### src/rtl/rmem_pkg.sv
// Shared definitions for the rmem write-back path.
// Widths, the hardwired-zero register and grant encodings.
package rmem_pkg;

   localparam int N_DEF    = 5;
   localparam int B_DEF    = 32;
   localparam int ZERO_REG = 0;

   localparam logic GRANT_A = 1'b0;
   localparam logic GRANT_B = 1'b1;

endpackage

### src/rtl/rr_arbiter2.sv
// Two-way round-robin arbiter, purely combinational.
// The last_grant register is owned by the instantiating block.
module rr_arbiter2
   import rmem_pkg::*;
(
   input  logic req_a,
   input  logic req_b,
   input  logic last_grant,
   output logic gnt_a,
   output logic gnt_b
);

   always_comb begin
      gnt_a = 1'b0;
      gnt_b = 1'b0;
      unique case (1'b1)
         (req_a && req_b): begin
            // On a tie the side that did not win last time goes first
            if (last_grant == GRANT_B) gnt_a = 1'b1;
            else                       gnt_b = 1'b1;
         end
         (req_a && !req_b): gnt_a = 1'b1;
         (!req_a && req_b): gnt_b = 1'b1;
         default: ;
      endcase
   end

endmodule

### src/rtl/rmem_wb_arbiter.sv
// Write-back arbiter for rmem: round-robin between ALU and load unit,
// one-entry write stage, and forwarding of the staged write onto reads.
module rmem_wb_arbiter
   import rmem_pkg::*;
#(
   parameter int N = N_DEF,
   parameter int B = B_DEF
) (
   input  logic         clk,
   input  logic         rst_n,
   input  logic         a_valid,
   input  logic [N-1:0] a_addr,
   input  logic [B-1:0] a_data,
   output logic         a_ready,
   input  logic         b_valid,
   input  logic [N-1:0] b_addr,
   input  logic [B-1:0] b_data,
   output logic         b_ready,
   input  logic [N-1:0] rd_addr1,
   input  logic [N-1:0] rd_addr2,
   output logic [B-1:0] rd_data1,
   output logic [B-1:0] rd_data2,
   output logic [N-1:0] rf_r_addr1,
   output logic [N-1:0] rf_r_addr2,
   input  logic [B-1:0] rf_r_data1,
   input  logic [B-1:0] rf_r_data2,
   output logic [N-1:0] rf_w_addr,
   output logic [B-1:0] rf_w_data,
   output logic         rf_write_en
);

   localparam logic [N-1:0] ZERO_ADDR = N'(ZERO_REG);

   logic         last_grant;
   logic         gnt_a;
   logic         gnt_b;
   logic         accept;
   logic [N-1:0] acc_addr;
   logic [B-1:0] acc_data;
   logic         stage_en;
   logic [N-1:0] stage_addr;
   logic [B-1:0] stage_data;

   rr_arbiter2 u_arb (
      .req_a      (a_valid),
      .req_b      (b_valid),
      .last_grant (last_grant),
      .gnt_a      (gnt_a),
      .gnt_b      (gnt_b)
   );

   assign a_ready = gnt_a;
   assign b_ready = gnt_b;
   assign accept  = gnt_a | gnt_b;

   always_comb begin
      acc_addr = a_addr;
      acc_data = a_data;
      unique case (1'b1)
         gnt_a: begin
            acc_addr = a_addr;
            acc_data = a_data;
         end
         gnt_b: begin
            acc_addr = b_addr;
            acc_data = b_data;
         end
         default: ;
      endcase
   end

   always_ff @(posedge clk or negedge rst_n) begin
      if (!rst_n) begin
         last_grant <= GRANT_B;
         stage_en   <= 1'b0;
         stage_addr <= '0;
         stage_data <= '0;
      end else begin
         // r0 writes are accepted but never reach rmem
         stage_en <= accept && (acc_addr != ZERO_ADDR);
         if (accept) begin
            stage_addr <= acc_addr;
            stage_data <= acc_data;
            last_grant <= gnt_b ? GRANT_B : GRANT_A;
         end
      end
   end

   assign rf_w_addr   = stage_addr;
   assign rf_w_data   = stage_data;
   assign rf_write_en = stage_en;

   assign rf_r_addr1 = rd_addr1;
   assign rf_r_addr2 = rd_addr2;

   assign rd_data1 = (stage_en && rd_addr1 == stage_addr) ? stage_data
                                                          : rf_r_data1;
   assign rd_data2 = (stage_en && rd_addr2 == stage_addr) ? stage_data
                                                          : rf_r_data2;

endmodule

### config.mk
export PLATFORM = asap7
export DESIGN_NAME = rmem_wb_arbiter
export DESIGN_NICKNAME = d
export VERILOG_FILES = /design/src/rtl/rmem_pkg.sv /design/src/rtl/rr_arbiter2.sv /design/src/rtl/rmem_wb_arbiter.sv
export SDC_FILE = /design/constraint.sdc
export NUM_CORES = 1
export LEC_CHECK = 0
export BUFFER_PORTS_ARGS = -buffer_cell BUFx4_ASAP7_75t_R
export CAP_MARGIN = 20
export CORE_MARGIN = 3
export CORE_UTILIZATION = 47
export CORNER = BC
export DETAILED_ROUTE_END_ITERATION = 12
export GPL_ROUTABILITY_DRIVEN = 0
export HOLD_SLACK_MARGIN = 3.0
export PLACE_DENSITY = 0.93
export SLEW_MARGIN = 20
export SYNTH_ARGS = -nofsm -noshare
export SYNTH_HDL_FRONTEND = slang
export SYNTH_SLANG_ARGS = --single-unit
export TNS_END_PERCENT = 5
### constraint.sdc
# times in ps, capacitances in fF
create_clock -name clk -period 370 [get_ports clk]
set_input_delay 0 -clock clk [delete_from_list [all_inputs] [get_ports clk]]
set_output_delay 0 -clock clk [all_outputs]
set_load 2 [all_outputs]
==> results.toml, run 1 <==
[synthesis]
yosysTopAreaCell = "DFFASRHQNx1"
synth-seq-area-share_pct = 32.3
syn_area_per_cell_um2 = 0.127
synth_commonest_cells = "60 x AO21x2, 39 x DFFASRHQNx1, 38 x INVx1, 38 x NOR2x1"
ys_ff_latch = 39
syn-instance-count = 361
yosys_warnings = 1
async_flop_share_pct = 100
synth_area_um2 = 45.8
synth_top_area_share_pct = 32.3
synth_area_leaders = "DFFASRHQNx1 32%, AO21x2 13%, AO221x1 10%, NOR2x1 7.3%, AND4x1 7.1%"
ys.flop_type = "DFFASRHQNx1"
ys_types = 29
yosysMostFrequentCell = "AO21x2"

[worst_hold_path]
min_to = "rf_w_data[23]"
hp-class = "primary input to flop"
hold_depth = 4
hold_start = "b_data[23]"

[pwr]
power.leakage_nw = 46.1
ir_drop_v = 0.00267
p_per_area_nw_per_um2 = 7210

[route]
m2_length_um = 633
wl_per_cell_um = 3.09
vias = 6185
drc = 0
top_layer = "M5"
first_pass_iters = 4
wirelength_mm = 2.64
first_iter_violations = 163
routed_via_density = 7.23
dr_wl_m4_um = 598
ant_nets = 0
m3_length_mm = 1.15

[global_route]
grt_pass1_wl_mm = 3.59
grt_pass1_vias = 5573
grt_max_degree = 44
overflow = 0
track_usage_pct = 11.7

[layout]
areaGrowthSynthToFinish_pct = 84.7
final_nets = 937
drive_gt1_share_pct = 64.8
final_util_pct = 91.1
fin_area_um2 = 84.6
diodes = 0

[setup_path]
startpoint_type = "flop"
crit_slowest_cell = "NAND3x2"
rr_startpoint = "last_grant"
crit_arrival_ps = 310
critPathKind = "flop to output pin"
cp-startpoint = "rf_w_addr[2]"
critPathMaxStageDelay_ps = 68
path_cells = "XOR2x1, AND4x2, NAND3x2, AO21x2, BUFx4"
worstPathRequired_ps = 370
cp_max_fo = 33
timing.rr.end = "rf_w_data[6]"
rrSetupSlack_ps = 145
endpoint_kind = "output pin"
reg2reg_depth = 4

[sta]
clock_skew_ps = 2.17
hold_viol = 0
period_share_pct = 83.7
max-slew-margin-rel_pct = 41.0
tightest_slew_ps = 189
setup_viol = 0
rsz0062_at_grt = "no"
drv_slew = 0
finalCriticalPeriod_ps = 310
fmax_mhz = 3230
setup-tns-final_ps = 0

[clocking]
postCtsSetupRepairBufs = 0
cts_tree = "built"
clkSinkCount = 39
htree_levels = 2
clk_latency_ps = 40
clk_pin_slew_ps = 29
cts_buffers = 5
cts.path.max_buffers = 2
cts_root_buf = "BUFx2"

[die]
coreArea_um2 = 92.9
die_x_um = 15.9
die_area_um2 = 252
rows = 35
io_pins = 266
die_height_um = 15.9
start_util_pct = 49.3

[run_status]
status = "finished, final reports clean"

[placed_design]
dpl_cell_area_um2 = 72.6
port-buffer-count = 265
dp_hpwl_mm = 1.84

[flow_run]
max_cap_violations = 0
where the power goes:
part	switching, mW	internal [mW]	total, mW
combinational	0.155	0.205	0.361
sequential	0.0207	0.149	0.170
clock	0.0562	0.0234	0.0795
total	0.232	0.378	0.610
routing by layer:
metal  vias to the layer above  track usage (%)
M1                        2095                -
M2                        3105             19.9
M3                         813             21.8
M4                         172             10.1
M5                           0             6.19
M6                           0                0
M7                           -                0
through the flow:
stage / hold WS (ps) / setup WS (ps) / power (mW) / std cells
after floorplan: -25.8 / 204 / 0.335 / 399
after global placement: 13.7 / 126 / 0.475 / 691
after detailed placement: 12.6 / 122 / 0.479 / 691
after CTS: -7.60 / 76.2 / 0.593 / 838
after global routing: 1.27 / 54.1 / 0.623 / 855
final: 1.84 / 60.4 / 0.610 / 855
worst max-delay path by stage:
stage,to
finish,rd_data2[13]
floorplan,rd_data2[10]
global placement,rd_data1[6]
global route,rd_data2[11]
CTS,rd_data1[3]
detailed placement,rd_data1[1]
sequential cells by signal, indices dropped and copies added (netlist names):
name and flops:
rf_w_data 32, rf_w_addr 5, last_grant 1, rf_write_en 1
timing repair:
| item | CTS | global route |
|---|---|---|
| endpoints found under the hold margin | 78 | 15 |
| gates resized for setup | 0 | 0 |
| hold buffers | 140 | 17 |
worst max-delay path, delay by kind of cell, from the launching register on:
kind	cells	cell delay [ps]
xor gates and xnor gates	1	24
and+or+nand+nor	2	109
AOI/OAI and AO/OA	1	30
DFF	1	61
buffers and inverters	1	19
cell families after synthesis:
family	Yosys count	share of synthesized area, %
DFF	39	32.3
other	1	0.0955
and+or+nand+nor	114	23.6
buffers and inverters	83	12.4
xor gates and xnor gates	7	2.61
AOI/OAI and AO/OA	117	29.0
layout by cell type (no fill, tap or decap), types with 2 or more instances in the layout:
| cell | count |
|---|---|
| BUFx4 | 265 |
| BUFx2 | 163 |
| AO21x2 | 60 |
| DFFASRHQNx1 | 39 |
| TIEHIx1 | 39 |
| INVx1 | 38 |
| NOR2x1 | 38 |
| AND4x1 | 32 |
| AND3x1 | 32 |
| AO221x1 | 32 |
| AO21x1 | 15 |
| OA211x2 | 6 |
| XOR2x1 | 5 |
| INVx2 | 2 |
| OA21x2 | 2 |
| OR2x2 | 2 |
| AND4x2 | 2 |
| XOR2x2 | 2 |
| AND2x2 | 2 |
cell type report:
cell class	count	area [um^2]
fillers	324	8.30
flip-flops and latches	39	14.8
tie cells	39	1.71
clock inverters	1	0.0729
inverters	40	1.78
repair buffers	422	38.5
well taps	70	2.04
multi-input cells	238	25.3
clock buffers	6	0.437
Note: power is estimated with default switching activity, not from simulation.
==> inputs of run 2 (changes only) <==
--- a/config.mk
+++ b/config.mk
@@ -5,15 +5,16 @@
 export SDC_FILE = /design/constraint.sdc
 export NUM_CORES = 1
 export LEC_CHECK = 0
+export ABC_AREA = 1
 export BUFFER_PORTS_ARGS = -buffer_cell BUFx4_ASAP7_75t_R
 export CAP_MARGIN = 20
 export CORE_MARGIN = 3
-export CORE_UTILIZATION = 47
+export CORE_UTILIZATION = 43
 export CORNER = BC
 export DETAILED_ROUTE_END_ITERATION = 12
 export GPL_ROUTABILITY_DRIVEN = 0
 export HOLD_SLACK_MARGIN = 3.0
-export PLACE_DENSITY = 0.93
+export PLACE_DENSITY = 0.83
 export SLEW_MARGIN = 20
 export SYNTH_ARGS = -nofsm -noshare
 export SYNTH_HDL_FRONTEND = slang
==> constraint.sdc (replaced) <==
# times in ps, capacitances in fF
create_clock -name clk -period 257 [get_ports clk]
set_input_delay 0 -clock clk [delete_from_list [all_inputs] [get_ports clk]]
set_output_delay 0 -clock clk [all_outputs]
set_load 2 [all_outputs]
==> results.toml, run 2 <==
[die]
start_util_pct = 44.3
coreArea_um2 = 144
rows = 44
die_x_um = 18.2
die_height_um = 18.2
io_pins = 266
die_area_um2 = 330

[sta]
period_share_pct = 96.3
drv_slew = 0
setup-tns-final_ps = 0
finalWorstSetupSlack_ps = 9.47
finalCriticalPeriod_ps = 248
max-slew-margin-rel_pct = 52.7
setup_viol = 0
tightest_slew_ps = 151
rsz0062_at_grt = "no"
hold_viol = 0
clock_skew_ps = 1.90
fmax_mhz = 4040

[pwr]
power.leakage_nw = 61.9
p_per_area_nw_per_um2 = 10200
ir_drop_v = 0.00300

[layout]
final_nets = 1049
drive_gt1_share_pct = 74.5
largest_reg_flops = 32
final_cell_mix = "270 x BUFx4, 147 x BUFx2, 120 x NOR2x2"
areaGrowthSynthToFinish_pct = 63.2
diodes = 0
final_common_cell = "BUFx4"

[global_route]
overflow = 0
track_usage_pct = 9.07
grt_pass1_wl_mm = 3.63
grt_max_degree = 40
grt_pass1_vias = 6062

[clocking]
htree_levels = 2
clkSinkCount = 39
cts.path.max_buffers = 2
clk_pin_slew_ps = 17
cts_buffers = 5
clk_latency_ps = 41
cts_tree = "built"
cts_root_buf = "BUFx4"

[setup_path]
crit_arrival_ps = 248
worstPathRequired_ps = 257
critPathMaxStageDelay_ps = 50
crit_slowest_cell = "DFFASRHQNx1"
cp_num_buf_inv = 2
crit_path_frequent_cell = "NOR2x1"
path_delay_family = "simple AND/OR/NAND/NOR gates"
startpoint_type = "flop"
cp_max_fo = 22
endpoint_kind = "output pin"
critPathKind = "flop to output pin"
path_cells = "XOR2x2, AND3x2, NAND2x2, BUFx8, NOR2x1, NOR2x1, BUFx4"

[synthesis]
yosysMostFrequentCell = "NOR2x2"
synth_top_area_share_pct = 27.5
ys_ff_latch = 39
synth_commonest_cells = "120 x NOR2x2, 69 x AND2x2, 66 x AOI21x1"
ys_types = 20
syn-instance-count = 466
async_flop_share_pct = 100
synth_area_um2 = 63.6
yosys_warnings = 1
ys.flop_type = "DFFASRHQNx1"
synth-seq-area-share_pct = 23.2
yosysTopAreaCell = "NOR2x2"
synth_area_leaders = "NOR2x2 27%, DFFASRHQNx1 23%, AOI21x1 12%, AND2x2 9.5%, AO221x1 7.3%"
syn_area_per_cell_um2 = 0.137

[placed_design]
pre_cts_ws_ps = 57.8
dp_hpwl_mm = 2.07
port-buffer-count = 265

[route]
routed_via_density = 6.16
wirelength_mm = 2.51
vias = 6070
first_pass_iters = 4
first_iter_violations = 125
wl_per_cell_um = 2.54
ant_nets = 0
drc = 0

[run_status]
status = "finished, final reports clean"

[worst_hold_path]
hp-class = "primary input to flop"

[flow_run]
max_cap_violations = 0
[run 2: cell count changes after synthesis, moves of 10 or more]
cell	before	now
NOR2x2	0	120
AND2x2	2	69
AOI21x1	0	66
AO21x2	60	0
AND4x1	32	0
INVx3	0	30
AND3x1	32	4
NOR2x1	38	11
INVx1	38	14
BUFx2	27	37
NAND2x1	1	11
[run 2: cell type report]
type / count / area [um^2]
multi-input cells: 335 / 41.2
clock buffers: 7 / 0.919
tie cells: 39 / 1.71
fillers: 637 / 39.9
well taps: 88 / 2.57
inverters: 44 / 2.80
repair buffers: 433 / 39.9
flip-flops and latches: 39 / 14.8
[run 2: path summary, 6_finish.rpt]
path | startpoint | to | slack (ps) | depth (start not counted)
max | rf_w_addr[1] | rd_data2[0] | 9 | 7
min | a_addr[3] | rf_w_addr[3] | 6 | 5
max reg2reg | last_grant | rf_w_data[18] | 60 | 6
min reg2reg | last_grant | last_grant | 60 | 2
max in group asynchronous | rst_n | last_grant | 172 | 4
min in group asynchronous | rst_n | rf_w_data[30] | 12 | 4
[run 2: tightest hold or removal path, cell delays in order]
cell and delay (ps):
BUFx4 16, NAND2x1 9, OAI21x1 8, BUFx2 13, AO21x1 14
[run 2: cell families (layout without fill, tap and decap cells)]
logic type | Yosys count | after routing | synth area share [%]
AOI/OAI and AO/OA | 107 | 107 | 20.8
xor gates and xnor gates | 10 | 10 | 2.61
buffers and inverters | 91 | 484 | 12.0
DFF | 39 | 39 | 23.2
other | 1 | 39 | 0.0687
and+or+nand+nor | 218 | 218 | 41.3
[run 2: metrics by stage]
step | instance area, um^2 | power [mW] | utilization, % | std cells | hold WS (ps)
floorplan | 65.3 | 0.603 | - | 504 | -25.8
finish | 104 | 1.05 | 72.3 | 985 | 5.65
detailed placement | 92.0 | 0.831 | 64.1 | 830 | 13.3
global placement | 92.0 | 0.824 | 64.1 | 830 | 13.1
CTS | 104 | 1.06 | 72.1 | 983 | 3.28
global route | 104 | 1.09 | 72.3 | 985 | 3.99
[run 2: where the power goes]
group	switching [mW]	leakage, nW	internal [mW]	total, mW
Clock	0.0733	0.761	0.0902	0.163
Combinational	0.312	56.6	0.337	0.649
Sequential	0.0223	4.58	0.219	0.241
Total	0.408	61.9	0.646	1.05
[run 2: timing repair]
| item | in CTS | in global routing |
|---|---|---|
| hold buffers | 146 | 1 |
| setup buffers | 0 | 1 |
| endpoints found under the hold margin | 77 | 1 |
| resized for setup | 0 | 4 |
| endpoints found under the setup margin | 0 | 13 |
[run 2: routing by layer]
metal  track usage (%)  vias up  wire (um)
M7                   0        -          0
M5                5.11        2        274
M1                   -     2296          -
M2                14.8     3132        666
M3                17.4      483       1100
M6                   0        0          0
M4                7.50      157        466
==> inputs of run 3 (changes only) <==
--- a/config.mk
+++ b/config.mk
@@ -9,12 +9,12 @@
 export BUFFER_PORTS_ARGS = -buffer_cell BUFx4_ASAP7_75t_R
 export CAP_MARGIN = 20
 export CORE_MARGIN = 3
-export CORE_UTILIZATION = 43
+export CORE_UTILIZATION = 52
 export CORNER = BC
 export DETAILED_ROUTE_END_ITERATION = 12
 export GPL_ROUTABILITY_DRIVEN = 0
 export HOLD_SLACK_MARGIN = 3.0
-export PLACE_DENSITY = 0.83
+export PLACE_DENSITY = 0.93
 export SLEW_MARGIN = 20
 export SYNTH_ARGS = -nofsm -noshare
 export SYNTH_HDL_FRONTEND = slang
==> constraint.sdc (replaced) <==
# times in ps, capacitances in fF
create_clock -name clk -period 310 [get_ports clk]
set_input_delay 0 -clock clk [delete_from_list [all_inputs] [get_ports clk]]
set_output_delay 0 -clock clk [all_outputs]
set_load 2 [all_outputs]
==> results.toml, run 3 (same netlist as run 2, synthesis figures left out) <==
[flow_run]
max_cap_violations = 0

[pwr]
p_int_mw = 0.500
clkPwrFrac_pct = 12.8
power.leakage_nw = 60.6
p_per_area_nw_per_um2 = 8260
power.switching_mw = 0.345
ir_drop_v = 0.00512
pwr-share-comb_pct = 63.5
p_sw_share_pct = 40.8
pwr-share-seq_pct = 23.7

[sta]
tightest_slew_ps = 191
clock_skew_ps = 1.39
max-slew-margin-rel_pct = 40.3
finalCriticalPeriod_ps = 275
rsz0062_at_grt = "no"
drv_slew = 0
holdWs_ps = 2.28
period_share_pct = 88.8
setup_viol = 0
setup-tns-final_ps = 0
hold_viol = 0
fmax_mhz = 3630

[setup_path]
worstPathRequired_ps = 310
crit_arrival_ps = 275
cp_max_fo = 13
crit_path_frequent_cell = "NOR2x2"
reg2reg_depth = 8
critPathKind = "flop to output pin"
cp-startpoint = "rf_w_addr[0]"
startpoint_type = "flop"
path_depth = 7
rr_startpoint = "last_grant"
critPathMaxStageDelay_ps = 58
crit_slowest_cell = "DFFASRHQNx1"
path_delay_family = "simple AND/OR/NAND/NOR gates"
path_cells = "XOR2x1, AND3x1, NAND2x2, BUFx3, NOR2x2, NOR2x2, BUFx4"
cp_num_buf_inv = 2
endpoint_kind = "output pin"

[global_route]
grt_pass1_vias = 6296
track_usage_pct = 10.6
grt_pass1_wl_mm = 3.74
grt_max_degree = 40
overflow = 0

[die]
die_x_um = 17.1
start_util_pct = 53.5
rows = 40
io_pins = 266
die_area_um2 = 291
die_height_um = 17.1
coreArea_um2 = 119

[route]
m2_length_um = 643
top_layer = "M5"
wirelength_mm = 2.63
first_iter_violations = 106
first_pass_iters = 4
drc = 0
wl_per_cell_um = 2.71
routed_via_density = 6.41
m3_length_mm = 1.16
dr_wl_m4_um = 540
ant_nets = 0
vias = 6205

[clocking]
cts_root_buf = "BUFx4"
htree_levels = 2
cts.path.max_buffers = 2
clk_latency_ps = 41
cts_resized = 0
cts_buffers = 5
clk_pin_slew_ps = 18
cts_tree = "built"
clkSinkCount = 39

[layout]
final_common_cell = "BUFx4"
largest_reg_flops = 32
final_cell_mix = "270 x BUFx4, 147 x BUFx2, 120 x NOR2x2"
final_nets = 1040
diodes = 0
areaGrowthSynthToFinish_pct = 60.9
drive_gt1_share_pct = 74.1

[run_status]
status = "finished, final reports clean"

[placed_design]
dp_hpwl_mm = 2.03
port-buffer-count = 265

[worst_hold_path]
hp-class = "primary input to async pin"
-- run 3: timing repair --
item                                   4_1_cts  5_1_grt
hold buffers                               146        0
setup buffers                                0        0
endpoints found under the hold margin       77        0
-- run 3: path summary, 6_finish.rpt --
check	endpoint	slack (ps)
setup / recovery	rd_data1[11]	35
hold / removal	rf_w_data[0]	2
setup reg to reg	rf_write_en	101
hold reg to reg	last_grant	60
max in group asynchronous	last_grant	247
min in group clk	rf_w_addr[2]	7
-- run 3: power by group through the flow --
stage / sequential (mW) / clock, mW / combinational, mW
after floorplan: 0.203 / 0 / 0.297
after detailed placement: 0.204 / 0 / 0.480
after CTS: 0.200 / 0.107 / 0.534
after global placement: 0.203 / 0 / 0.475
after global routing: 0.202 / 0.113 / 0.556
final: 0.201 / 0.108 / 0.537
-- run 3: per-stage QoR --
step | std cells | worst slack [ps] | total power, mW | area (um^2) | utilization (%)
2_1_floorplan | 504 | 147 | 0.500 | 65.3 | -
3_3_place_gp | 815 | 97.5 | 0.678 | 91.1 | 76.6
3_5_place_dp | 815 | 92.7 | 0.684 | 91.1 | 76.6
5_1_grt | 968 | 27.4 | 0.870 | 102 | 86.1
4_1_cts | 968 | 45.6 | 0.841 | 102 | 86.1
6_report | 968 | 34.6 | 0.846 | 102 | 86.1
-- run 3: final cells by class --
| cell class | instances | area (um^2) |
|---|---|---|
| tap | 80 | 2.33 |
| fill | 419 | 16.6 |
| clock inverter | 1 | 0.0729 |
| inverter | 44 | 2.80 |
| tie | 39 | 1.71 |
| multi-input combinational | 335 | 41.2 |
| sequential | 39 | 14.8 |
| clock buffer | 6 | 0.583 |
| timing repair buffer | 424 | 38.9 |
-- run 3: per-layer routing --
metal  global-route usage, %  vias up
M6                         0        0
M4                      9.13      166
M2                      16.7     3183
M1                         -     2278
M3                      20.7      578
M5                      5.96        0
M7                         0        -
-- run 3: worst reg2reg max path: cells and delay by family, from the launching register on --
kind | cells | stage delay [ps]
AOI/OAI and AO/OA | 3 | 71
buffers and inverters | 3 | 49
DFF | 1 | 48
and+or+nand+nor | 2 | 30
